[config.mk]
export PLATFORM = ihp-sg13g2
export DESIGN_NAME = cnt_capture_flat
export DESIGN_NICKNAME = d
export VERILOG_FILES = /design/src/rtl/cnt_capture_if.sv /design/src/rtl/cnt_capture.sv /design/src/flat_wrapper.sv
export SDC_FILE = /design/constraint.sdc
export NUM_CORES = 1
export LEC_CHECK = 0
export BUFFER_PORTS_ARGS = -buffer_cell sg13g2_buf_2
export CELL_PAD_IN_SITES_DETAIL_PLACEMENT = 0
export CELL_PAD_IN_SITES_GLOBAL_PLACEMENT = 2
export CORE_MARGIN = 20
export CORE_UTILIZATION = 40
export CTS_BUF_LIST = sg13g2_buf_4 sg13g2_buf_8 sg13g2_buf_16
export DETAILED_ROUTE_END_ITERATION = 8
export PLACE_DENSITY = 0.8
export RECOVER_POWER = 25
export SLEW_MARGIN = 20
export SYNTH_ARGS = -nofsm -noshare
export SYNTH_HDL_FRONTEND = slang
export SYNTH_SLANG_ARGS = --single-unit
[constraint.sdc]
create_clock -name clk -period 1.3 [get_ports clk]
set_clock_uncertainty 0.2 [all_clocks]
set_input_delay 0 -clock clk [delete_from_list [all_inputs] [get_ports clk]]
set_output_delay 0 -clock clk [all_outputs]
set_load 0.01 [all_outputs]
[src/rtl/cnt_capture_if.sv]
// ---------------------------------------------------------------------------
// cnt_capture_if
//   Timestamp stream between cnt_capture (master) and its consumer (slave).
//   out_valid : head of the capture FIFO holds a timestamp
//   out_ready : consumer accepts the head on the next rising edge
//   out_data  : head timestamp, {ext, cnt}, EXT_W+16 bits
// ---------------------------------------------------------------------------
interface cnt_capture_if #(
  parameter int EXT_W = 8
);
  logic               out_valid;
  logic               out_ready;
  logic [EXT_W+15:0]  out_data;

  modport master (
    output out_valid,
    output out_data,
    input  out_ready
  );

  modport slave (
    input  out_valid,
    input  out_data,
    output out_ready
  );
endinterface

[src/rtl/cnt_capture.sv]
// ---------------------------------------------------------------------------
// cnt_capture
//   Timestamps rising edges of an asynchronous event line against an
//   upstream 16-bit free-running counter, extended by a local wrap counter,
//   and queues the stamps in a first-word-fall-through FIFO.
//
//   Ports
//     clk       : clock, all state on the rising edge
//     rst       : asynchronous active-high reset
//     cnt_en    : upstream counter enable (observed only)
//     cnt_dout  : upstream counter value
//     cnt_cout  : upstream terminal-count flag (cnt_dout == 16'hFFFF)
//     evt_in    : asynchronous event line
//     clr_ovr   : synchronous pulse clearing ovr
//     lvl       : FIFO occupancy, 0..DEPTH
//     ovr       : sticky "event dropped" flag
//     ts        : timestamp stream (out_valid / out_ready / out_data)
// ---------------------------------------------------------------------------
module cnt_capture #(
  parameter int DEPTH = 4,   // power of two, 2..16
  parameter int EXT_W = 8
) (
  input  logic                   clk,
  input  logic                   rst,
  input  logic                   cnt_en,
  input  logic [15:0]            cnt_dout,
  input  logic                   cnt_cout,
  input  logic                   evt_in,
  input  logic                   clr_ovr,
  output logic [$clog2(DEPTH):0] lvl,
  output logic                   ovr,
  cnt_capture_if.master          ts
);

  localparam int            AW   = $clog2(DEPTH);
  localparam int            SW   = EXT_W + 16;
  localparam logic [AW:0]   FULL = (AW+1)'(DEPTH);

  // Event synchronizer and edge history
  logic s1, s2, s3;
  logic detect;

  // Wrap-extension counter
  logic [EXT_W-1:0] ext;
  logic             wrap;

  // FIFO
  logic [SW-1:0]  mem [DEPTH];
  logic [AW-1:0]  wptr, rptr;
  logic           push, pop, drop, full;

  // NOTE: every clocked process uses non-blocking assignments so all
  // registers sample the pre-edge values of each other, matching hardware.
  always_ff @(posedge clk or posedge rst) begin
    if (rst) begin
      s1 <= 1'b0;
      s2 <= 1'b0;
      s3 <= 1'b0;
    end else begin
      s1 <= evt_in;
      s2 <= s1;
      s3 <= s2;
    end
  end

  // Rising edge of the synchronized event only.
  assign detect = s2 & ~s3;

  // The upstream counter rolls over to 0 on this edge.
  assign wrap = cnt_en & cnt_cout;

  always_ff @(posedge clk or posedge rst) begin
    if (rst) ext <= '0;
    else     ext <= ext + EXT_W'(wrap);
  end

  assign full         = (lvl == FULL);
  assign ts.out_valid = (lvl != '0);
  assign pop          = ts.out_valid & ts.out_ready;
  // A full FIFO still accepts a stamp when the head leaves on the same edge.
  assign push         = detect & (~full | pop);
  assign drop         = detect & full & ~pop;

  // Gating on out_valid keeps out_data at 0 through reset even though the
  // storage itself is never cleared.
  assign ts.out_data  = ts.out_valid ? mem[rptr] : '0;

  // NOTE: the storage array has no reset; its contents are only visible
  // through out_data while lvl != 0, so clearing it would buy nothing.
  always_ff @(posedge clk) begin
    if (push) mem[wptr] <= {ext, cnt_dout};
  end

  always_ff @(posedge clk or posedge rst) begin
    if (rst) begin
      wptr <= '0;
      rptr <= '0;
      lvl  <= '0;
    end else begin
      if (push) wptr <= wptr + 1'b1;
      if (pop)  rptr <= rptr + 1'b1;
      case ({push, pop})
        2'b10:   lvl <= lvl + 1'b1;
        2'b01:   lvl <= lvl - 1'b1;
        default: lvl <= lvl;
      endcase
    end
  end

  // Sticky overflow; a drop in the same cycle as clr_ovr keeps it set.
  always_ff @(posedge clk or posedge rst) begin
    if (rst)          ovr <= 1'b0;
    else if (drop)    ovr <= 1'b1;
    else if (clr_ovr) ovr <= 1'b0;
  end

endmodule

[src/flat_wrapper.sv]
// flat-port wrapper written by rule: the top's interface ports become plain ports
module cnt_capture_flat 
#(
  parameter int DEPTH = 4,                         
  parameter int EXT_W = 8
)
  (clk, rst, cnt_en, cnt_dout, cnt_cout, evt_in, clr_ovr, lvl, ovr, ts_out_valid, ts_out_data, ts_out_ready);
  cnt_capture_if #(.EXT_W(EXT_W)) ts_i ();
  input  logic clk;
  input  logic rst;
  input  logic cnt_en;
  input  logic [15:0] cnt_dout;
  input  logic cnt_cout;
  input  logic evt_in;
  input  logic clr_ovr;
  output logic [$clog2(DEPTH):0] lvl;
  output logic ovr;
  output wire logic [$bits(ts_i.out_valid)-1:0] ts_out_valid;
  output wire logic [$bits(ts_i.out_data)-1:0] ts_out_data;
  input wire logic [$bits(ts_i.out_ready)-1:0] ts_out_ready;
  assign ts_out_valid = ts_i.out_valid;
  assign ts_out_data = ts_i.out_data;
  assign ts_i.out_ready = ts_out_ready;
  cnt_capture #(.DEPTH(DEPTH), .EXT_W(EXT_W)) u_core (.clk(clk), .rst(rst), .cnt_en(cnt_en), .cnt_dout(cnt_dout), .cnt_cout(cnt_cout), .evt_in(evt_in), .clr_ovr(clr_ovr), .lvl(lvl), .ovr(ovr), .ts(ts_i));
endmodule
==> results.tsv, run 1 <==
stage	metric	value	unit
sta	min Tclk post-route	1.37	ns
drt	Metal2 Wirelength	8.41	mm
sta	Fin. Hold Viols	0	
yosys	largest family of logic cells by synthesized area	multiplexers	
yosys	number of synthesized register bits	115	
global_routing	GRT Total Usage	0.0570	
critical_path	Buffers & Inverters on Critical Path	2	
clocking	CTS tree	done	
min_path	hold path depth	0	
finish	Register Area	5640	sq um
sta	max-fanout violation count	1	
drt	vias per cell	5.36	
critical_path	max incr delay on CP	0.25	ns
clocking	maximum buffer depth of the clock tree	3	
finish	area occupied by multi-input gates	3500	sq um
clocking	CTS Buf Count	49	
sta	Slew @ Worst Pin	0.221	ns
status	outcome	finished with violations	
placed_design	IO Port Bufs	51	
global_routing	global-route wire length before repair	24.7	mm
critical_path	Setup CP Type	reg2out	
yosys	post-synth cell types	29	
finish	fin nets	617	
placed_design	Detailed Place HPWL	11.0	mm
sta	Peak Freq	730	MHz
yosys	compound-gate portion of the synthesized area	0.00958	
yosys	multiplexer share of the synthesized area	0.275	
power_and_ir_drop	VDD IR-drop max	0.0397	V
drt	Metal3 wire len	6.97	mm
global_routing	Metal3 Track Usage GR	0.0961	
sta	period utilization	1.05	
yosys	post-synthesis xor/xnor area fraction	0.0210	
critical_path	Req. time, crit path	1.10	ns
drt	drt pass-1 iters	6	
sta	unrepaired setup endpoints after global routing	true	
finish	Final Util	0.559	
yosys	syn_area_per_cell	27.6	sq um
critical_path	Worst setup SP type	register	
clocking	Clk Tree Root Cell	buf_8	
finish	most common cell after layout, fill and taps aside	dfrbpq_1	
drt	drt wl/cell	25.6	um
drt	Metal4 WL	138	um
clocking	clk sinks	115	
yosys	Warnings, synthesis	1	
finish	most frequent cells in the layout	dfrbpq_1 (110), mux2_1 (96), tiehi (96)	
drt	drt total wl	15.5	mm
floorplan	Die ar.	38200	sq um
status	failing checks	max-fanout violations, negative setup slack	
clocking	CTS clk-pin slew, worst paths	0.02	ns
drt	via count	3242	
global_routing	routing usage on Metal4	0	
critical_path	crit path max-delay cell type	dfrbpq_2	
critical_path	CP max FO	8	
yosys	post-synthesis simple-gate area fraction	0.0539	
critical_path	CP Capture Type	output port	
yosys	Cell Area, Synth	9660	sq um
run	max-cap violation count	0	
global_routing	largest net degree at the start of global routing	17	
floorplan	Initial Utilization	0.412	
critical_path	CP delay by family, top	flip-flops	
drt	Iteration-0 DRC Markers	101	
yosys	post-synthesis instance total	350	
drt	Post-DRT Antenna Nets	0	
floorplan	die height	195	um
power_and_ir_drop	Power Density	1240	nW/um^2
placed_design	Final GP Congestion	0.506	
finish	antenna cells	0	
power_and_ir_drop	Lkg Pwr	763	nW
global_routing	initial antenna violation count	0	
floorplan	Core ar.	23400	sq um
yosys	Seq/Total Area, Yosys	0.583	
global_routing	GRT overflow	0	
sta	Max transition margin	0.912	
sta	Setup Viol. Count Final	23	
clocking	H-Tree Level Count	5	
clocking	Clock Latency Late Sink	0.36	ns
finish	# fillers	1192	
floorplan	Die Span X	195	um
critical_path	Worst Path Arrival	1.17	ns
global_routing	via count of the first global-routing pass	3688	
floorplan	Std-Cell Rows	40	
sta	count of pins over their slew limit	0	
min_path	Worst Hold Class	reg2reg	
critical_path	Register-to-Register Path Depth	5	
finish	Synth-to-Final Area Change	35.6	%
floorplan	Tap Cells	0	
sta	hold_ws	0.00376	ns
drt	DR DRC count	0	
global_routing	most used routing layer	Metal2	
finish	share of cells above drive strength 1	0.240	
critical_path	worst-path cell chain	buf_8, mux4_1, nor2b_2, buf_2	
global_routing	Metal2 Resource Use GR	0.136	
critical_path	CP Depth	4	
sta	Final WS setup	-0.0690	ns
floorplan	Ports	52	
==> through the flow <==
| step | TNS (ns) | cell area (sq um) | setup slack [ns] | power, mW | cells |
|---|---|---|---|---|---|
| 2_1_floorplan | 0 | 10300 | 0.0197 | 9.99 | 445 |
| 3_3_place_gp | -0.464 | 10800 | -0.0366 | 10.9 | 507 |
| 3_5_place_dp | -1.47 | 10800 | -0.0612 | 10.9 | 507 |
| 4_1_cts | -1.81 | 12900 | -0.105 | 16.3 | 600 |
| 5_1_grt | -3.03 | 13100 | -0.149 | 17.0 | 605 |
| 6_report | -0.945 | 13100 | -0.0690 | 16.3 | 605 |
==> logic make-up after synthesis <==
| family | after synthesis |
|---|---|
| AO/OA/AOI/OAI | 8 |
| XOR/XNOR | 14 |
| buffers and inverters | 36 |
| flip-flops | 115 |
| multiplexers | 120 |
| other | 1 |
| AND/OR/NAND/NOR | 56 |
==> report_power, final <==
group | switching, mW | internal (mW) | total (mW)
Clock | 1.42 | 3.67 | 5.08
Combinational | 1.18 | 2.62 | 3.79
Sequential | 0.586 | 6.82 | 7.40
Total | 3.18 | 13.1 | 16.3
==> registers in the layout (all words and copies together), names as in the netlist <==
signal / cells
u_core.ext: 8
u_core.lvl: 3
u_core.mem: 96
u_core.ovr: 1
u_core.rptr: 2
u_core.s1: 1
u_core.s2: 1
u_core.s3: 1
u_core.wptr: 2
==> repair_timing <==
action                                  4_1_cts  5_1_grt
endpoints found under the setup margin       80      116
hold buffers                                 26        1
endpoints found under the hold margin        91        1
gates resized for setup                      22       18
pin swaps                                     3        5
setup buffers                                 5        4
==> metal layers <==
metal | part of all wire | up-vias
Metal4 | 0.0089 | 0
Metal3 | 0.45 | 21
Metal1 | - | 1774
Metal5 | 0 | -
Metal2 | 0.54 | 1447
==> layout make-up <==
class / instances / area share
multi-input cells: 198 / 0.267
repair buffers: 128 / 0.126
clock buffers: 49 / 0.115
inverters: 6 / 0.00263
tie cells: 96 / 0.0532
flip-flops and latches: 115 / 0.431
clock inverters: 13 / 0.00540
==> Yosys cell counts (all sizes together) <==
cell type | count | area [sq um]
mux4 | 24 | 914
nor3 | 2 | 18.1
nand3b | 3 | 38.1
a21oi | 2 | 23.6
nand4 | 2 | 21.8
xor2 | 4 | 58.1
nor2b | 27 | 249
and4 | 1 | 14.5
and3 | 1 | 12.7
nand3 | 5 | 45.4
a221oi | 2 | 29.0
a21o | 1 | 12.7
nand2 | 7 | 50.8
tiehi | 1 | 7.26
inv | 6 | 32.7
dfrbpq | 115 | 5630
nor2 | 4 | 29.0
buf | 30 | 513
xnor2 | 10 | 145
nand2b | 1 | 14.5
o21ai | 3 | 27.2
and2 | 3 | 27.2
mux2 | 96 | 1740
==> path summary, 6_finish.rpt <==
check | slack, ns | to | start
max | -0.07 | ts_out_data[12] | u_core.rptr[0]$_DFFE_PP0P_
min | 0.004 | u_core.s2$_DFF_PP0_ | u_core.s1$_DFF_PP0_
max reg2reg | 0.05 | u_core.mem[3][21]$_DFFE_PP_ | u_core.lvl[2]$_DFFE_PP0P_
min reg2reg | 0.004 | u_core.s2$_DFF_PP0_ | u_core.s1$_DFF_PP0_
max in group asynchronous | 0.43 | u_core.ext[0]$_DFF_PP0_ | rst
min in group asynchronous | 0.19 | u_core.rptr[1]$_DFFE_PP0P_ | rst
No activity file was read; power rests on OpenSTA's default activity.
==> run 2: changes to the inputs <==
- clock period: 1.3 -> 1.1 ns (I/O delays scaled with it)
==> results.tsv, run 2 (same netlist as run 1, synthesis figures left out) <==
stage	metric	value	unit	change
power_and_ir_drop	Power Density	1420	nW/um^2	+14%
drt	drt pass-1 iters	4		-2
global_routing	via count of the first global-routing pass	3800		+3.0%
clocking	clk sinks	115		unchanged
floorplan	die height	195	um	unchanged
sta	Fin. Hold Viols	0		unchanged
power_and_ir_drop	Lkg Pwr	729	nW	-4.5%
sta	period utilization	1.23		
global_routing	GRT Total Usage	0.0590		+0.00203
critical_path	Register-to-Register Path Depth	6		+1
critical_path	Buffers & Inverters on Critical Path	3		+1
sta	max-fanout violation count	1		unchanged
finish	top flop regs	u_core.mem: 96 flops, u_core.ext: 8 flops, u_core.lvl: 3 flops		
placed_design	IO Port Bufs	51		unchanged
clocking	CTS tree	done		
sta	setup total negative slack	-14.66	ns	-13.71 ns
critical_path	Setup CP Type	reg2out		
sta	count of pins over their slew limit	0		unchanged
critical_path	CP delay by family, top	buffers and inverters		
sta	Final WS setup	-0.254	ns	-0.185 ns
drt	Post-DRT Antenna Nets	0		unchanged
finish	antenna cells	0		unchanged
drt	Max Used Layer	Metal4		
status	outcome	finished with violations		
finish	Final Util	0.607		+0.0478
sta	Setup Viol. Count Final	123		+430%
floorplan	Die Span X	195	um	unchanged
power_and_ir_drop	Pwr Total	20.2	mW	+24%
floorplan	Core ar.	23400	sq um	unchanged
drt	vias per cell	5.21		-2.7%
critical_path	crit path max-delay cell type	mux4_1		
drt	Iteration-0 DRC Markers	109		+7.9%
finish	fin nets	655		+6.2%
critical_path	worst-path cell chain	buf_16, buf_8, mux4_1, nor2b_1, buf_2		
critical_path	worst setup path endpoint	ts_out_data[18]		
clocking	Clock Latency Late Sink	0.37	ns	about the same
critical_path	CP max FO	7		-1
status	failing checks	max-fanout violations, negative setup slack		
global_routing	largest net degree at the start of global routing	17		unchanged
critical_path	Critical path origin	u_core.rptr[0]$_DFFE_PP0P_		
finish	number of flip-flops in the largest register	96		unchanged
clocking	H-Tree Level Count	5		unchanged
finish	register bank with the most flops	u_core.mem		
finish	Synth-to-Final Area Change	47.2	%	
global_routing	GRT overflow	0		unchanged
floorplan	Std-Cell Rows	40		unchanged
clocking	maximum buffer depth of the clock tree	3		unchanged
critical_path	Worst Path Arrival	1.15	ns	-0.02 ns
drt	DR DRC count	0		unchanged
drt	via count	3351		+3.4%
sta	Peak Freq	738	MHz	
placed_design	Final GP Congestion	0.505		-0.24%
drt	Metal4 WL	56	um	-59%
critical_path	Critical R2R Launch	u_core.s3$_DFF_PP0_		
critical_path	Reg2Reg Setup Slack	-0.12	ns	-0.17 ns
clocking	CTS Buf Count	49		unchanged
sta	Max transition margin	0.913		+0.00140
sta	min Tclk post-route	1.35	ns	
drt	drt wl/cell	25.7	um	+0.13%
finish	most frequent cells in the layout	dfrbpq_1 (111), mux2_1 (96), tiehi (96)		
drt	Metal2 Wirelength	9.40	mm	+12%
sta	Slew @ Worst Pin	0.218	ns	-0.00351 ns
critical_path	Req. time, crit path	0.90	ns	-0.20 ns
critical_path	Worst setup SP type	register		
critical_path	max incr delay on CP	0.23	ns	-0.02 ns
floorplan	Die ar.	38200	sq um	unchanged
min_path	Worst Hold Class	in2reg		
floorplan	Tap Cells	0		unchanged
run	max-cap violation count	0		unchanged
floorplan	Initial Utilization	0.412		unchanged
critical_path	R2R Path End	u_core.mem[3][21]$_DFFE_PP_		
sta	unrepaired setup endpoints after global routing	true		
finish	most common cell after layout, fill and taps aside	dfrbpq_1		
drt	drt total wl	16.5	mm	+6.4%
drt	Metal3 wire len	7.06	mm	+1.3%
finish	# fillers	1074		-9.9%
placed_design	Detailed Place HPWL	11.5	mm	+5.0%
global_routing	global-route wire length before repair	25.4	mm	+2.6%
clocking	Clk Tree Root Cell	buf_8		
critical_path	CP Capture Type	output port		
global_routing	initial antenna violation count	0		unchanged
finish	share of cells above drive strength 1	0.286		+0.0465
floorplan	Ports	52		unchanged
power_and_ir_drop	VDD IR-drop max	0.0163	V	-59%
clocking	CTS clk-pin slew, worst paths	0.02	ns	about the same
critical_path	CP Depth	5		+1
run 2: cell count changes in the layout (fill, tap and decap cells not counted), moves of 6 or more:
cell | previous run | this run
buf_2 | 52 | 58
buf_16 | 18 | 34
buf_8 | 47 | 56
buf_4 | 11 | 3
buf_1 | 22 | 29
nor2b_2 | 6 | 16
nor2b_1 | 21 | 11
dlygate4sd3_1 | 27 | 35
run 2: final cells by class:
type | instances | area [sq um] | area share
inverters | 6 | 41.7 | 0.00293
clock buffers | 49 | 1500 | 0.106
repair buffers | 166 | 2710 | 0.191
tie cells | 96 | 697 | 0.0490
flip-flops and latches | 115 | 5640 | 0.397
multi-input cells | 198 | 3560 | 0.250
clock inverters | 13 | 70.8 | 0.00498
run 2: power breakdown:
| part | internal (mW) | switching [mW] |
|---|---|---|
| sequential | 8.05 | 0.648 |
| combinational | 3.81 | 1.64 |
| clock | 4.34 | 1.68 |
| total | 16.2 | 3.97 |
run 2: through the flow:
step | std cells | hold slack, ns | worst slack (ns) | cell area (sq um)
CTS | 631 | 0.000510 | -0.278 | 14000
global route | 643 | 0.000674 | -0.316 | 14200
global placement | 525 | -0.107 | -0.119 | 11300
finish | 643 | 0.0130 | -0.254 | 14200
floorplan | 445 | -0.168 | -0.141 | 10400
detailed placement | 525 | -0.109 | -0.138 | 11300
run 2: layer usage:
layer / vias up / track usage
Metal5: - / 0
Metal4: 0 / 0
Metal3: 10 / 0.0918
Metal2: 1494 / 0.151
Metal1: 1847 / -
run 2: worst min path at each step:
stage	from	depth (start not counted)	slack [ns]	end
3_5_place_dp	evt_in	1	-0.11	u_core.s1$_DFF_PP0_
2_1_floorplan	evt_in	0	-0.17	u_core.s1$_DFF_PP0_
4_1_cts	cnt_cout	4	0.0005	u_core.ext[0]$_DFF_PP0_
6_report	cnt_cout	4	0.01	u_core.ext[0]$_DFF_PP0_
5_1_grt	cnt_dout[12]	3	0.0007	u_core.mem[2][12]$_DFFE_PP_
3_3_place_gp	evt_in	1	-0.11	u_core.s1$_DFF_PP0_
run 2: tightest hold or removal path, cell delays in order:
cell           delay [ns]
dlygate4sd3_1        0.36
buf_2                0.09
nand2_1              0.04
xnor2_1              0.05
run 2: timing repair:
action / CTS / global route
gates cloned: 0 / 0
hold endpoints to repair: 101 / 1
endpoints found under the setup margin: 122 / 130
hold buffers: 34 / 1
gates resized for setup: 47 / 28
pin swaps: 1 / 8
setup buffers: 11 / 11
==> run 3: changes to the inputs <==
- CORE_ASPECT_RATIO: unset -> 0.75
- SETUP_SLACK_MARGIN: unset -> 0.2
==> results.tsv, run 3 (same netlist as run 1, synthesis figures left out) <==
stage	metric	value	unit	change
global_routing	initial antenna violation count	0		unchanged
floorplan	Core ar.	23000	sq um	-1.8%
finish	top flop regs	u_core.mem: 96 flops, u_core.ext: 8 flops, u_core.lvl: 3 flops		
sta	Fin. Hold Viols	3		+3
finish	number of flip-flops in the largest register	96		unchanged
power_and_ir_drop	VDD IR-drop max	0.0128	V	-21%
finish	register bank with the most flops	u_core.mem		
floorplan	die height	175	um	-11%
critical_path	Worst Path Arrival	1.15	ns	about the same
global_routing	largest net degree at the start of global routing	17		unchanged
power_and_ir_drop	Lkg Pwr	696	nW	-4.5%
floorplan	Die ar.	38300	sq um	+0.34%
drt	DR DRC count	0		unchanged
sta	hold_ws	-0.267	ns	-0.280 ns
sta	period utilization	1.23		-0.00518
critical_path	crit path max-delay cell type	mux4_1		
clocking	H-Tree Level Count	5		unchanged
finish	# fillers	1066		-0.74%
status	failing checks	negative hold slack, max-fanout violations, negative setup slack		
drt	drt wl/cell	26.6	um	+3.6%
placed_design	Detailed Place HPWL	11.8	mm	+2.1%
critical_path	CP Capture Type	output port		
min_path	Worst Hold Class	in2reg		
critical_path	Req. time, crit path	0.90	ns	about the same
sta	unrepaired setup endpoints after global routing	true		
run	max-cap violation count	0		unchanged
global_routing	global-route wire length before repair	26.8	mm	+5.7%
finish	most common cell after layout, fill and taps aside	dfrbpq_1		
critical_path	CP max FO	8		+1
critical_path	Crit path top cell by count	buf_8		
finish	share of cells above drive strength 1	0.293		+0.00660
drt	drt pass-1 iters	4		unchanged
critical_path	max incr delay on CP	0.20	ns	-0.03 ns
clocking	Clk Tree Root Cell	buf_8		
global_routing	GRT overflow	0		unchanged
clocking	CTS clk-pin slew, worst paths	0.02	ns	about the same
finish	Synth-to-Final Area Change	47.6	%	
drt	vias per cell	5.27		+1.1%
critical_path	worst-path cell chain	buf_8, buf_16, mux4_1, nor2b_2, buf_8		
critical_path	Setup CP Type	reg2out		
sta	Peak Freq	742	MHz	+0.42%
floorplan	Ports	52		unchanged
drt	drt total wl	17.3	mm	+4.5%
sta	Slew @ Worst Pin	0.231	ns	+0.0138 ns
clocking	clk sinks	115		unchanged
sta	setup total negative slack	-20.86	ns	-6.21 ns
finish	Final Util	0.620		+0.0128
sta	Max transition margin	0.908		-0.00551
clocking	Clock Latency Late Sink	0.37	ns	about the same
sta	max-fanout violation count	1		unchanged
finish	Register Area	5640	sq um	about the same
sta	min Tclk post-route	1.35	ns	-0.00569 ns
finish	most frequent cells in the layout	dfrbpq_1 (110), mux2_1 (96), tiehi (96)		
placed_design	Final GP Congestion	0.481		-4.9%
drt	Post-DRT Antenna Nets	0		unchanged
sta	Setup Viol. Count Final	123		unchanged
finish	antenna cells	0		unchanged
sta	Final WS setup	-0.249	ns	+0.00569 ns
global_routing	via count of the first global-routing pass	3837		+0.97%
finish	area occupied by multi-input gates	3550	sq um	-0.10%
status	outcome	finished with violations		
sta	count of pins over their slew limit	0		unchanged
drt	via count	3418		+2.0%
floorplan	Die Span X	219	um	+12%
critical_path	Worst setup SP type	register		
floorplan	Initial Utilization	0.420		+0.00773
finish	fin nets	661		+0.92%
global_routing	GRT Total Usage	0.0620		+0.00301
clocking	CTS tree	done		
drt	Iteration-0 DRC Markers	105		-3.7%
placed_design	IO Port Bufs	51		unchanged
floorplan	Std-Cell Rows	34		-15%
clocking	CTS Buf Count	49		unchanged
clocking	maximum buffer depth of the clock tree	3		unchanged
power_and_ir_drop	Power Density	1410	nW/um^2	-0.63%
floorplan	Tap Cells	0		unchanged
run 3: changes by cell type in the layout (fill, tap and decap cells not counted), sizes merged:
| cell | previous run | this run |
|---|---|---|
| buf | 180 | 190 |
| dlygate4sd3 | 35 | 31 |
run 3: area by class of cell:
class | count | area share
multi-input combinational | 198 | 0.249
clock inverter | 13 | 0.00496
sequential | 115 | 0.396
clock buffer | 49 | 0.106
tie | 96 | 0.0489
inverter | 6 | 0.00344
timing repair buffer | 172 | 0.192
run 3: path summary, 6_finish.rpt:
path,from,endpoint,slack [ns],cells after the start
setup / recovery,u_core.rptr[0]$_DFFE_PP0P_,ts_out_data[15],-0.25,5
hold / removal,ts_out_ready,u_core.ovr$_DFFE_PP0P_,-0.27,5
setup reg to reg,u_core.s3$_DFF_PP0_,u_core.mem[0][22]$_DFFE_PP_,-0.20,8
hold reg to reg,u_core.s2$_DFF_PP0_,u_core.s3$_DFF_PP0_,0.09,1
max in group asynchronous,rst,u_core.lvl[2]$_DFFE_PP0P_,0.27,4
min in group asynchronous,rst,u_core.rptr[1]$_DFFE_PP0P_,0.21,3
run 3: metal layers:
| metal | vias up | routed length [um] | global-route usage |
|---|---|---|---|
| Metal4 | 0 | 63 | 0 |
| Metal5 | - | 0 | 0 |
| Metal3 | 18 | 7490 | 0.101 |
| Metal1 | 1869 | - | - |
| Metal2 | 1531 | 9700 | 0.152 |
run 3: power by group:
group / total (mW) / internal, mW / switching [mW]
Sequential: 8.69 / 8.05 / 0.632
Clock: 6.03 / 4.34 / 1.69
Combinational: 5.37 / 3.69 / 1.68
run 3: worst max-delay path, delay by kind of cell, from the launching register on:
family	cells	cell delay, ns
buffers and inverters	3	0.28
flip-flops	1	0.17
multiplexers	1	0.20
AND/OR/NAND/NOR	1	0.13
run 3: what timing repair did:
item / CTS / global route
pin swaps: 14 / 11
setup buffers: 21 / 14
endpoints found under the hold margin: 96 / 7
hold buffers: 28 / 3
setup endpoints to repair: 137 / 139
gates resized for setup: 83 / 24
run 3: through the flow:
| step | cells | instance area, sq um | total power, mW | setup WS (ns) |
|---|---|---|---|---|
| CTS | 632 | 13900 | 20.0 | -0.295 |
| global placement | 521 | 11100 | 13.1 | -0.194 |
| finish | 649 | 14300 | 20.1 | -0.249 |
| global route | 649 | 14300 | 20.9 | -0.335 |
| floorplan | 445 | 10500 | 12.0 | -0.140 |
| detailed placement | 521 | 11100 | 13.2 | -0.227 |
